--- src/rtl/camera_pkg.sv ---
// Shared types and constants for the DVP frame capture block: FSM states,
// frame-size helper and the byte lane order of a packed RAM word.
`timescale 1ns/1ps
package camera_pkg;

  typedef enum logic [2:0] {
    IDLE,
    GUARD,
    ARM,
    CAPTURE,
    DONE
  } state_t;

  localparam int unsigned H_BYTES_DEFAULT = 640;
  localparam int unsigned V_LINES_DEFAULT = 240;

  // Byte lanes of a RAM word: first byte of a pixel sits in the high half of its 16-bit slot.
  localparam int unsigned LANE_B0 = 1;
  localparam int unsigned LANE_B1 = 0;
  localparam int unsigned LANE_B2 = 3;
  localparam int unsigned LANE_B3 = 2;

  function automatic int unsigned frame_words(input int unsigned h_bytes,
                                              input int unsigned v_lines);
    return (h_bytes * v_lines) / 4;
  endfunction

  localparam int unsigned FRAME_WORDS = frame_words(H_BYTES_DEFAULT, V_LINES_DEFAULT);

  function automatic logic [31:0] pack_word(input logic [7:0] b0, input logic [7:0] b1,
                                            input logic [7:0] b2, input logic [7:0] b3);
    logic [31:0] w;
    w = '0;
    w[8*LANE_B0 +: 8] = b0;
    w[8*LANE_B1 +: 8] = b1;
    w[8*LANE_B2 +: 8] = b2;
    w[8*LANE_B3 +: 8] = b3;
    return w;
  endfunction

endpackage

--- src/rtl/camera_dvp_capture_if.sv ---
// DVP pixel bus, bridge request handshake and frame-RAM write port of camera_dvp_capture.
// master = camera/bridge/RAM side, slave = the capture block.
`timescale 1ns/1ps
interface camera_dvp_capture_if #(
  parameter int unsigned ADDR_W = 16
);

  logic              CAM_PCLK;
  logic              CAM_VSYNC;
  logic              CAM_HREF;
  logic [7:0]        CAM_DATA;
  logic              DATA_VALID;
  logic              DATA_READY;
  logic              RAM_WE;
  logic [ADDR_W-1:0] RAM_WADDR;
  logic [31:0]       RAM_WDATA;
  logic              FRAME_ERR;

  modport master (
    output CAM_PCLK, CAM_VSYNC, CAM_HREF, CAM_DATA, DATA_VALID,
    input  DATA_READY, RAM_WE, RAM_WADDR, RAM_WDATA, FRAME_ERR
  );

  modport slave (
    input  CAM_PCLK, CAM_VSYNC, CAM_HREF, CAM_DATA, DATA_VALID,
    output DATA_READY, RAM_WE, RAM_WADDR, RAM_WDATA, FRAME_ERR
  );

endinterface

--- src/rtl/cam_sync.sv ---
// Two-flop synchroniser for a W-bit bundle plus one history flop on the
// EDGE_W most significant bits, so callers can detect edges on them.
`timescale 1ns/1ps
module cam_sync #(
  parameter int unsigned W      = 1,
  parameter int unsigned EDGE_W = 1
) (
  input  logic              clk,
  input  logic              rst_n,
  input  logic [W-1:0]      d,
  output logic [W-1:0]      sync,
  output logic [EDGE_W-1:0] hist
);

  logic [W-1:0] meta;

  always_ff @(posedge clk or negedge rst_n) begin
    if (!rst_n) begin
      meta <= '0;
      sync <= '0;
      hist <= '0;
    end else begin
      // NOTE: non-blocking so each stage takes its neighbour's pre-edge value.
      meta <= d;
      sync <= meta;
      hist <= sync[W-1 -: EDGE_W];
    end
  end

endmodule

--- src/rtl/camera_dvp_capture.sv ---
// Captures one DVP frame into the frame RAM on request from the bridge.
// Optional macro CAM_SIZE_CHECK_EN builds the early-end/overflow FRAME_ERR logic.
`timescale 1ns/1ps
module camera_dvp_capture
  import camera_pkg::*;
#(
  parameter int unsigned H_BYTES = H_BYTES_DEFAULT,
  parameter int unsigned V_LINES = V_LINES_DEFAULT,
  parameter int unsigned ADDR_W  = 16
) (
  input  logic                HCLK,
  input  logic                HRESETn,
  camera_dvp_capture_if.slave bus
);

  localparam int unsigned     WORDS     = frame_words(H_BYTES, V_LINES);
  localparam logic [ADDR_W-1:0] LAST_ADDR = ADDR_W'(WORDS - 1);

  // Pixel bus: {PCLK, VSYNC, HREF, DATA}, edge history on PCLK and VSYNC.
  logic [10:0] sync_bus;
  logic [1:0]  edge_hist;

  cam_sync #(.W(11), .EDGE_W(2)) u_sync (
    .clk   (HCLK),
    .rst_n (HRESETn),
    .d     ({bus.CAM_PCLK, bus.CAM_VSYNC, bus.CAM_HREF, bus.CAM_DATA}),
    .sync  (sync_bus),
    .hist  (edge_hist)
  );

  logic       pclk_rise, vsync_fall, vsync_rise, byte_strobe;
  logic       vsync_s, href_s;
  logic [7:0] data_s;

  assign vsync_s     = sync_bus[9];
  assign href_s      = sync_bus[8];
  assign data_s      = sync_bus[7:0];
  assign pclk_rise   = sync_bus[10] & ~edge_hist[1];
  assign vsync_fall  = ~vsync_s & edge_hist[0];
  assign vsync_rise  = vsync_s & ~edge_hist[0];
  assign byte_strobe = pclk_rise & href_s;

  state_t            state, state_next;
  logic [1:0]        byte_cnt;
  logic [23:0]       shift;
  logic              ram_we;
  logic [ADDR_W-1:0] ram_waddr;
  logic [31:0]       ram_wdata;
  logic              last_written, word_done;

  assign last_written = ram_we && (ram_waddr == LAST_ADDR);

  always_ff @(posedge HCLK or negedge HRESETn) begin
    if (!HRESETn) state <= IDLE;
    else          state <= state_next;
  end

  always_comb begin
    // NOTE: default first, so no branch leaves state_next unassigned and no latch is inferred.
    state_next = state;
    case (state)
      IDLE:    if (bus.DATA_VALID) state_next = ARM;
      GUARD:   state_next = IDLE;
      ARM:     if (!bus.DATA_VALID) state_next = IDLE;
               else if (vsync_fall)  state_next = CAPTURE;
      CAPTURE: if (!bus.DATA_VALID) state_next = IDLE;
               else if (vsync_rise || last_written) state_next = DONE;
      DONE:    state_next = GUARD;
      default: state_next = IDLE;
    endcase
  end

  // A word is only committed while the capture continues; partial words on exit are dropped.
  assign word_done = (state == CAPTURE) && (state_next == CAPTURE) &&
                     byte_strobe && (byte_cnt == 2'd3);

  always_ff @(posedge HCLK or negedge HRESETn) begin
    if (!HRESETn) begin
      byte_cnt  <= '0;
      shift     <= '0;
      ram_we    <= 1'b0;
      ram_waddr <= '0;
      ram_wdata <= '0;
    end else begin
      ram_we <= word_done;
      if (word_done)
        ram_wdata <= pack_word(shift[23:16], shift[15:8], shift[7:0], data_s);

      if (state != CAPTURE || state_next != CAPTURE) begin
        byte_cnt <= '0;
      end else if (byte_strobe) begin
        shift    <= {shift[15:0], data_s};
        byte_cnt <= byte_cnt + 2'd1;
      end

      // Address holds during the strobe, advances after it and saturates at the last word.
      if (state != CAPTURE)
        ram_waddr <= '0;
      else if (ram_we && ram_waddr != LAST_ADDR)
        ram_waddr <= ram_waddr + 1'b1;
    end
  end

  assign bus.DATA_READY = (state == DONE);
  assign bus.RAM_WE     = ram_we;
  assign bus.RAM_WADDR  = ram_waddr;
  assign bus.RAM_WDATA  = ram_wdata;

`ifdef CAM_SIZE_CHECK_EN
  logic frame_err, tail_watch;

  // After a complete frame, keep watching until VSYNC rises: any further byte is an overflow.
  always_ff @(posedge HCLK or negedge HRESETn) begin
    if (!HRESETn) begin
      frame_err  <= 1'b0;
      tail_watch <= 1'b0;
    end else if (state == IDLE && state_next == ARM) begin
      frame_err  <= 1'b0;
      tail_watch <= 1'b0;
    end else begin
      if (state == CAPTURE && state_next == DONE && !last_written)
        frame_err <= 1'b1;
      if (tail_watch && byte_strobe)
        frame_err <= 1'b1;

      if (state == CAPTURE && state_next == DONE && last_written && !vsync_s)
        tail_watch <= 1'b1;
      else if (vsync_s)
        tail_watch <= 1'b0;
    end
  end

  assign bus.FRAME_ERR = frame_err;
`else
  assign bus.FRAME_ERR = 1'b0;
`endif

endmodule

--- src/flat_wrapper.sv ---
// flat-port wrapper written by rule: the top's interface ports become plain ports
module camera_dvp_capture_flat import camera_pkg::*;
#(
  parameter int unsigned H_BYTES = H_BYTES_DEFAULT,
  parameter int unsigned V_LINES = V_LINES_DEFAULT,
  parameter int unsigned ADDR_W  = 16
)
  (HCLK, HRESETn, bus_CAM_PCLK, bus_CAM_VSYNC, bus_CAM_HREF, bus_CAM_DATA, bus_DATA_VALID, bus_DATA_READY, bus_RAM_WE, bus_RAM_WADDR, bus_RAM_WDATA, bus_FRAME_ERR);
  camera_dvp_capture_if #(.ADDR_W(ADDR_W)) bus_i ();
  input  logic HCLK;
  input  logic HRESETn;
  input wire logic [$bits(bus_i.CAM_PCLK)-1:0] bus_CAM_PCLK;
  input wire logic [$bits(bus_i.CAM_VSYNC)-1:0] bus_CAM_VSYNC;
  input wire logic [$bits(bus_i.CAM_HREF)-1:0] bus_CAM_HREF;
  input wire logic [$bits(bus_i.CAM_DATA)-1:0] bus_CAM_DATA;
  input wire logic [$bits(bus_i.DATA_VALID)-1:0] bus_DATA_VALID;
  output wire logic [$bits(bus_i.DATA_READY)-1:0] bus_DATA_READY;
  output wire logic [$bits(bus_i.RAM_WE)-1:0] bus_RAM_WE;
  output wire logic [$bits(bus_i.RAM_WADDR)-1:0] bus_RAM_WADDR;
  output wire logic [$bits(bus_i.RAM_WDATA)-1:0] bus_RAM_WDATA;
  output wire logic [$bits(bus_i.FRAME_ERR)-1:0] bus_FRAME_ERR;
  assign bus_i.CAM_PCLK = bus_CAM_PCLK;
  assign bus_i.CAM_VSYNC = bus_CAM_VSYNC;
  assign bus_i.CAM_HREF = bus_CAM_HREF;
  assign bus_i.CAM_DATA = bus_CAM_DATA;
  assign bus_i.DATA_VALID = bus_DATA_VALID;
  assign bus_DATA_READY = bus_i.DATA_READY;
  assign bus_RAM_WE = bus_i.RAM_WE;
  assign bus_RAM_WADDR = bus_i.RAM_WADDR;
  assign bus_RAM_WDATA = bus_i.RAM_WDATA;
  assign bus_FRAME_ERR = bus_i.FRAME_ERR;
  camera_dvp_capture #(.H_BYTES(H_BYTES), .V_LINES(V_LINES), .ADDR_W(ADDR_W)) u_core (.HCLK(HCLK), .HRESETn(HRESETn), .bus(bus_i));
endmodule
--- config.mk ---
export PLATFORM = ihp-sg13g2
export DESIGN_NAME = camera_dvp_capture_flat
export DESIGN_NICKNAME = d
export VERILOG_FILES = /design/src/rtl/camera_pkg.sv /design/src/rtl/camera_dvp_capture_if.sv /design/src/rtl/cam_sync.sv /design/src/rtl/camera_dvp_capture.sv /design/src/flat_wrapper.sv
export SDC_FILE = /design/constraint.sdc
export NUM_CORES = 1
export LEC_CHECK = 0
export BUFFER_PORTS_ARGS = -buffer_cell sg13g2_buf_4
export CAP_MARGIN = 0
export CORE_MARGIN = 17
export CORE_UTILIZATION = 59
export DETAILED_ROUTE_END_ITERATION = 16
export GPL_ROUTABILITY_DRIVEN = 0
export PLACE_DENSITY = 0.88
export SETUP_SLACK_MARGIN = 0.02
export SLEW_MARGIN = 0
export SYNTH_ARGS = -nofsm -noshare
export SYNTH_HDL_FRONTEND = slang
export SYNTH_SLANG_ARGS = --single-unit
--- constraint.sdc ---
create_clock -name HCLK -period 2.95 [get_ports HCLK]
set_input_delay 0.59 -clock HCLK [delete_from_list [all_inputs] [get_ports HCLK]]
set_output_delay 0.59 -clock HCLK [all_outputs]
set_load 0.02 [all_outputs]
== Word-level counts from Yosys, hierarchy flattened ==
Cells that the tools add are included.
Word-level totals
  register bits: 102
  bits of input ports: 14
  output and inout port bits: 51
  logic and storage cells: 49
Cells by class
  add/subtract/negate cells: 2
  equality and inequality tests: 9
  mux-type cells: 10
  bitwise logic cells: 8
  reductions and logical operators: 11
Operators by type and width (count)
  2-to-1 mux 16 bit: 2
  adder 16 x 1 -> 16 bit (second input constant): 1
  equality test 16 bit (second input constant): 1
  inequality test 16 bit (second input constant): 1
  2-to-1 mux 3 bit: 5
  one-hot mux 3 bit (4 select lines): 1
  equality test 3 x 2 -> 1 bit (second input constant): 3
  inequality test 3 x 2 -> 1 bit (second input constant): 2
  logical AND 1 bit: 5
  AND 1 bit: 4
  2-to-1 mux 2 bit: 2
  inverter 1 bit: 4
  nonzero test 2 bit: 2
  equality test 3 bit (second input constant): 1
  zero test 3 bit: 1
  adder 2 x 1 -> 2 bit (second input constant): 1
  equality test 2 bit (second input constant): 1
  logical OR 1 bit: 2
  AND reduction 2 bit: 1

== Longest topological paths before layout ==
Gate-level depths: netlist of the first run.
  depth in word-level cells: 10
  mapped depth: 7
  depth with buffers taken out: 5

== Hierarchy ==
A second synthesis of the first run with hierarchy kept.
Second synthesis, totals
  cells, all modules: 262
  area total of the unflattened synthesis: 7172.2 um^2
By module, submodules not included
  camera_dvp_capture: times used 1, cells each 238, area each 5996.5 um^2, sequential area each 3821.1 um^2
  cam_sync: times used 1, cells each 24, area each 1175.7 um^2, sequential area each 1175.7 um^2

== Worst setup path before layout of the first run ==
OpenSTA, ideal clock, no wires.
  path type: reg2reg
  from: register u_core.ram_waddr[1] (netlist: u_core.bus.RAM_WADDR[1])
  to: register u_core.ram_wdata[0] (netlist: u_core.bus.RAM_WDATA[0])
  library setup time: 122 ps
  arrival: 1348 ps
  required time: 2828 ps
  slack: 1480 ps
  cell stages (with the launch flop): 8
  buffers on the path: 2
  period minus slack after synthesis: 1470 ps
  path through: dfrbpq_1 nand3_1 nor4_2 a22oi_1 nand4_1 buf_4 buf_8 mux2_1
On the way
  longest elaborated chain between the ends: 10
RTL lines
  start: declaration: line camera_dvp_capture.sv:47  | logic [ADDR_W-1:0] ram_waddr;
  start signal: assignment: line camera_dvp_capture.sv:100  | ram_waddr <= ram_waddr + 1'b1;
  equality test 16 bit: line camera_dvp_capture.sv:51  | assign last_written = ram_we && (ram_waddr == LAST_ADDR);
  logical AND 1 bit: line camera_dvp_capture.sv:51
  logical OR 1 bit: line camera_dvp_capture.sv:67  | else if (vsync_rise || last_written) state_next = DONE;
  2-to-1 mux 3 bit: line camera_dvp_capture.sv:67
  2-to-1 mux 3 bit: line camera_dvp_capture.sv:66  | CAPTURE: if (!bus.DATA_VALID) state_next = IDLE;
  one-hot mux 3 bit (4 select lines): line camera_dvp_capture.sv:61  | case (state)
  equality test 3 x 2 -> 1 bit: line camera_dvp_capture.sv:74  | assign word_done = (state == CAPTURE) && (state_next == CAPTURE) &&
  logical AND 1 bit (2 in series): line camera_dvp_capture.sv:74
  logical AND 1 bit: line camera_dvp_capture.sv:75  | byte_strobe && (byte_cnt == 2'd3);
  end signal: assignment: line camera_dvp_capture.sv:87  | ram_wdata <= pack_word(shift[23:16], shift[15:8], shift[7:0], data_s);
  end: declaration: line camera_dvp_capture.sv:48  | logic [31:0] ram_wdata;
Every way passes these cells.
A chain may end at the register's enable or synchronous reset.

== Final worst setup path of the first run ==
  from: register u_core.ram_waddr[1] (netlist: u_core.bus.RAM_WADDR[1])
  to: register u_core.ram_wdata[10] (netlist: u_core.bus.RAM_WDATA[10])
Same word-level chain as after synthesis.

==> results of run 1 <==
[registers in the layout, summed over array words and instances, names as in the netlist]
signal,cells
u_core.shift,24
u_core.u_sync.hist,2
u_core.bus.RAM_WADDR,16
u_core.byte_cnt,2
u_core.u_sync.meta,11
u_core.bus.RAM_WDATA,32
u_core.state,3
u_core.u_sync.sync,11
u_core.bus.RAM_WE,1
[cell families after synthesis]
| kind of cell | share of synthesized area [%] |
|---|---|
| flip-flops | 69.9 |
| AND/OR/NAND/NOR | 8.47 |
| multiplexers | 14.3 |
| AO/OA/AOI/OAI | 1.72 |
| buffers and inverters | 3.30 |
| XOR/XNOR | 2.23 |
| other | 0.101 |
[final cells by class]
type,instances,area (um2)
Clock buffer,17,392
Tie cell,1,7.26
Clock inverter,10,54.4
Multi-Input combinational cell,146,1910
Timing Repair Buffer,86,1080
Inverter,4,21.8
Sequential cell,102,5000
Fill cell,434,3120
[per-layer routing]
layer	track usage [%]	vias to the layer above
Metal1	-	1198
Metal2	17.8	1007
Metal3	11.0	38
Metal4	0.0657	0
Metal5	0	-
[layout by cell type (no fill, tap or decap)]
| master | synthesis | final |
|---|---|---|
| dfrbpq_1 | 102 | 102 |
| buf_4 | 1 | 64 |
| mux2_1 | 52 | 52 |
| buf_1 | 2 | 23 |
| nor2_1 | 16 | 16 |
| buf_8 | 4 | 16 |
| inv_1 | 4 | 14 |
| nand2_1 | 10 | 10 |
| nand3_1 | 8 | 8 |
| a21oi_1 | 8 | 8 |
| xor2_1 | 8 | 8 |
| nor3_1 | 7 | 7 |
| and2_1 | 7 | 7 |
| and3_1 | 5 | 5 |
| nand4_1 | 5 | 5 |
| mux2_2 | 4 | 4 |
| nor2b_1 | 3 | 3 |
| o21ai_1 | 3 | 3 |
| xnor2_1 | 3 | 3 |
| nand3b_1 | 2 | 2 |
| nor4_1 | 1 | 1 |
| nor4_2 | 1 | 1 |
| a22oi_1 | 1 | 1 |
| a21o_1 | 1 | 1 |
| and4_1 | 1 | 1 |
| tielo | 1 | 1 |
[critical path, stage by stage, from the launching register on]
cell	delay [ns]
dfrbpq_1	0.24
nand3_1	0.19
nor4_2	0.37
a22oi_1	0.25
nand4_1	0.23
buf_1	0.21
buf_1	0.24
mux2_1	0.21
[worst paths after layout]
path / start / endpoint / slack (ns)
max in group asynchronous: HRESETn / u_core.bus.RAM_WDATA[6] / 1.76
min in group asynchronous: HRESETn / u_core.bus.RAM_WADDR[14] / 0.47
worst max-delay path: u_core.bus.RAM_WADDR[1] / u_core.bus.RAM_WDATA[10] / 0.89
worst max register to register: u_core.bus.RAM_WADDR[1] / u_core.bus.RAM_WDATA[10] / 0.89
worst min-delay path: u_core.u_sync.meta[6] / u_core.u_sync.sync[6] / 0.19
worst min register to register: u_core.u_sync.meta[6] / u_core.u_sync.sync[6] / 0.19
[power by group]
group | internal, mW | switching, mW | total, mW
Clock | 0.419 | 0.319 | 0.738
Sequential | 1.88 | 0.00718 | 1.89
Combinational | 0.0156 | 0.0235 | 0.0392
Total | 2.31 | 0.349 | 2.66
==> flow_metrics.py, run 1 <==
metrics = {
    "route": {
        "metal3_length_um": 4340,
        "vias_per_cell": 6.13,
        "wl_metal2_um": 5540,
        "vias": 2243,
        "routedWlPerCell_um": 27.4,
        "dr.max_layer_used": "Metal4",
        "ant_nets": 0,
        "routed-wl-metal4_um": 156,
        "dr.pass1.iters": 4,
        "drc_errors": 0,
        "drt_iter0_markers": 100,
        "routed_wl_um": 10000,
    },
    "synth": {
        "yosys.area.top_type": "dfrbpq_1",
        "synth_area_leaders": "dfrbpq_1 (70%), mux2_1 (13%), nor2_1 (1.6%), xor2_1 (1.6%), buf_8 (1.3%)",
        "avgSynthCellArea_um2": 27.3,
        "synth_common_cells": "dfrbpq_1 (102), mux2_1 (52), nor2_1 (16)",
        "syn_nets": 276,
        "synth_ff_type": "dfrbpq_1",
        "syn_inst": 262,
        "seq_area_frac_synth_pct": 69.9,
        "yosysWarnings": 1,
        "synthDistinctLibCells": 27,
        "synth_top_area_share_pct": 69.9,
        "synth_most_common_cell": "dfrbpq_1",
        "ys_ff_latch": 102,
        "syn_area_um2": 7150,
    },
    "grt": {
        "gr-usage-all-layers_pct": 7.00,
        "grt_pass1_vias": 2404,
        "grt_pass1_wl_um": 16600,
        "gr-total-overflow": 0,
        "antenna_found_initial": 0,
        "grt_max_degree": 17,
    },
    "sta": {
        "drv_slew": 0,
        "timing.fmax_mhz": 486,
        "period_share_pct": 69.7,
        "fin_setup_tns_ns": 0,
        "worst_slack_ns": 0.893,
        "worst_pin_slew_ns": 0.418,
        "relSlewSlack_pct": 83.3,
        "fin_worst_skew_ns": 0.00304,
        "fin_hold_ws_ns": 0.191,
        "hold_viol": 0,
        "setup_violations": 0,
        "period_minus_slack_ns": 2.06,
        "drv_fanout": 1,
        "rsz0062_at_grt": "false",
    },
    "placement": {
        "post-place-cells": 339,
        "pre_cts_slack_ns": 0.913,
        "place.port_buffers": 63,
        "hpwl_um": 7670,
        "place_area_um2": 8020,
    },
    "cells_and_area": {
        "stdcell_area_um2": 8470,
        "finalNonFillerCells": 366,
        "nNetsFinal": 372,
        "antenna-diode-count": 0,
        "fin_util_pct": 73.1,
        "drive_gt1_share_pct": 23.2,
        "area_delta_synth_final_pct": 18.4,
    },
    "pwr": {
        "p_leak_nw": 266,
        "fin_total_pwr_mw": 2.66,
        "max-vdd-ir-drop_mv": 2.26,
        "power_density_nw_per_um2": 315,
    },
    "clocking": {
        "cts_tree": "built",
        "cts_buffer_depth": 2,
        "cts_setup_buffers": 0,
        "cts_max_level": 4,
        "cts_num_sinks": 102,
        "root_buffer": "buf_4",
        "cts_made_buffers": 17,
        "insertion_delay_ns": 0.33,
        "cts_hold_buf": 0,
        "cts_resized": 0,
        "clk_pin_slew_ns": 0.04,
    },
    "critical_path": {
        "reg2regPathDepth": 7,
        "crit_required_ns": 3.17,
        "critical_path_class": "flop to flop",
        "endpoint_kind": "flop",
        "cp-start-kind": "flop",
        "critPathMaxFanout": 8,
        "arrival_ns": 2.27,
    },
    "die": {
        "dieArea_um2": 20800,
        "num_rows": 28,
        "taps": 0,
        "die_x_um": 144,
        "io_pins": 65,
        "die_y_um": 144,
        "start_util_pct": 61.7,
        "core_um2": 11600,
    },
    "min_path": {
        "hp-class": "flop to flop",
        "holdPathStages": 0,
    },
    "outcome": {
        "outcome": "finished, violations left",
        "violations": "max-fanout violations",
    },
    "run": {
        "maxCapViolCount": 0,
    },
}
No activity file was read; power rests on OpenSTA's default activity.
==> run 2, diff against run 1 <==
--- a/config.mk
+++ b/config.mk
@@ -8,10 +8,10 @@
 export BUFFER_PORTS_ARGS = -buffer_cell sg13g2_buf_4
 export CAP_MARGIN = 0
 export CORE_MARGIN = 17
-export CORE_UTILIZATION = 59
+export CORE_UTILIZATION = 55
 export DETAILED_ROUTE_END_ITERATION = 16
 export GPL_ROUTABILITY_DRIVEN = 0
-export PLACE_DENSITY = 0.88
+export PLACE_DENSITY = 0.83
 export SETUP_SLACK_MARGIN = 0.02
 export SLEW_MARGIN = 0
 export SYNTH_ARGS = -nofsm -noshare
==> constraint.sdc (replaced) <==
create_clock -name HCLK -period 2 [get_ports HCLK]
set_input_delay 0.4 -clock HCLK [delete_from_list [all_inputs] [get_ports HCLK]]
set_output_delay 0.4 -clock HCLK [all_outputs]
set_load 0.02 [all_outputs]
==> flow_metrics.py, run 2 (synthesis results as in run 1) <==
metrics = {
    "critical_path": {
        "r2r_slack_ns": 0.35,
        "reg2reg_from": "u_core.bus.RAM_WADDR[9]",
        "crit-reg2reg-capture": "u_core.bus.RAM_WDATA[30]",
        "cp-start-kind": "flop",
        "endpoint_kind": "flop",
        "critical_path_class": "flop to flop",
        "crit_required_ns": 2.22,
        "reg2regPathDepth": 6,
        "arrival_ns": 1.87,
        "critPathMaxFanout": 8,
    },
    "clocking": {
        "root_buffer": "buf_4",
        "cts_buffer_depth": 2,
        "cts_made_buffers": 17,
        "cts_setup_buffers": 0,
        "cts_max_level": 4,
        "cts_resized": 0,
        "cts_hold_buf": 0,
        "insertion_delay_ns": 0.33,
        "clk_pin_slew_ns": 0.04,
        "cts_num_sinks": 102,
        "cts_tree": "built",
    },
    "cells_and_area": {
        "antenna-diode-count": 0,
        "drive_gt1_share_pct": 23.5,
        "fin_util_pct": 68.4,
        "area_delta_synth_final_pct": 18.8,
        "final_common_cell": "dfrbpq_1",
        "nNetsFinal": 376,
        "stdcell_area_um2": 8500,
        "largest_reg_flops": 32,
        "most-common-layout-cells": "dfrbpq_1 (102), buf_4 (64), mux2_1 (52), buf_1 (25)",
    },
    "placement": {
        "place.port_buffers": 63,
        "hpwl_um": 7780,
        "place_area_um2": 8050,
    },
    "sta": {
        "period_share_pct": 82.4,
        "drv_slew": 0,
        "fin_setup_tns_ns": 0,
        "setup_violations": 0,
        "period_minus_slack_ns": 1.65,
        "worst_pin_slew_ns": 0.380,
        "rsz0062_at_grt": "false",
        "hold_viol": 0,
        "fin_worst_skew_ns": 0.00498,
        "timing.fmax_mhz": 607,
        "relSlewSlack_pct": 84.9,
        "drv_fanout": 1,
    },
    "route": {
        "vias": 2233,
        "drt_iter0_markers": 158,
        "ant_nets": 0,
        "routedWlPerCell_um": 27.5,
        "dr.pass1.iters": 4,
        "wl_metal2_um": 5600,
        "routed-wl-metal4_um": 97,
        "metal3_length_um": 4460,
        "vias_per_cell": 6.04,
        "drc_errors": 0,
        "routed_wl_um": 10200,
    },
    "grt": {
        "gr-usage-all-layers_pct": 6.76,
        "antenna_found_initial": 0,
        "gr-total-overflow": 0,
        "grt_pass1_vias": 2472,
        "grt_max_degree": 17,
        "grt_pass1_wl_um": 16500,
    },
    "die": {
        "die_y_um": 148,
        "start_util_pct": 57.6,
        "dieArea_um2": 21900,
        "num_rows": 29,
        "core_um2": 12400,
        "io_pins": 65,
        "taps": 0,
        "die_x_um": 148,
    },
    "pwr": {
        "p_leak_nw": 314,
        "power_density_nw_per_um2": 463,
        "fin_total_pwr_mw": 3.94,
        "max-vdd-ir-drop_mv": 6.01,
    },
    "min_path": {
        "hp-class": "input pin to flop",
        "holdPathStages": 1,
        "hold_start": "bus_CAM_DATA[4]",
        "worstHoldEndpoint": "u_core.u_sync.meta[4]",
    },
    "run": {
        "maxCapViolCount": 0,
    },
    "outcome": {
        "outcome": "finished, violations left",
        "violations": "max-fanout violations",
    },
}
-- run 2: cell count changes in the layout (fill, tap and decap cells not counted) --
| cell | delta |
|---|---|
| buf_1 | +2 |
| buf_2 | +2 |
-- run 2: per-stage QoR --
step                hold slack (ns)  setup WS [ns]  instances
finish                        0.153          0.351        370
global placement              0.184          0.454        343
CTS                           0.142          0.374        370
global route                  0.113          0.212        370
floorplan                     0.184          0.530        262
detailed placement            0.184          0.359        343
-- run 2: metal layers --
metal / up-vias / share of wire, % / global-route usage (%)
Metal5: - / 0 / 0
Metal4: 0 / 0.95 / 0
Metal3: 26 / 44 / 10.4
Metal2: 1005 / 55 / 17.5
Metal1: 1202 / - / -
-- run 2: how the worst max path moves through the flow --
| stage | startpoint | endpoint | slack, ns | cells after the start |
|---|---|---|---|---|
| after detailed placement | u_core.bus.RAM_WADDR[10] | u_core.bus.RAM_WDATA[30] | 0.36 | 6 |
| after floorplan | u_core.bus.RAM_WADDR[1] | u_core.bus.RAM_WDATA[0] | 0.53 | 7 |
| after global routing | u_core.bus.RAM_WADDR[1] | u_core.bus.RAM_WDATA[30] | 0.21 | 6 |
| after CTS | u_core.bus.RAM_WADDR[10] | u_core.bus.RAM_WDATA[9] | 0.37 | 6 |
| final | u_core.bus.RAM_WADDR[9] | u_core.bus.RAM_WDATA[30] | 0.35 | 6 |
| after global placement | u_core.bus.RAM_WADDR[10] | u_core.shift[0] | 0.45 | 6 |
-- run 2: final cells by class --
type,instances,area [um2]
repair buffers,90,1110
flip-flops and latches,102,5000
clock inverters,10,54.4
fillers,527,3920
inverters,4,21.8
multi-input cells,146,1910
tie cells,1,7.26
clock buffers,17,392
-- run 2: power by group --
part / internal, mW / total, mW / switching (mW)
registers: 2.77 / 2.78 / 0.0108
clock network: 0.618 / 1.09 / 0.476
logic: 0.0240 / 0.0589 / 0.0348
-- run 2: worst max-delay path, stage by stage (launching register included) --
cell and delay, ns:
dfrbpq_1 0.26, nor4_1 0.09, and2_1 0.13, a22oi_1 0.21, nand4_1 0.40, buf_1 0.27
mux2_1 0.18
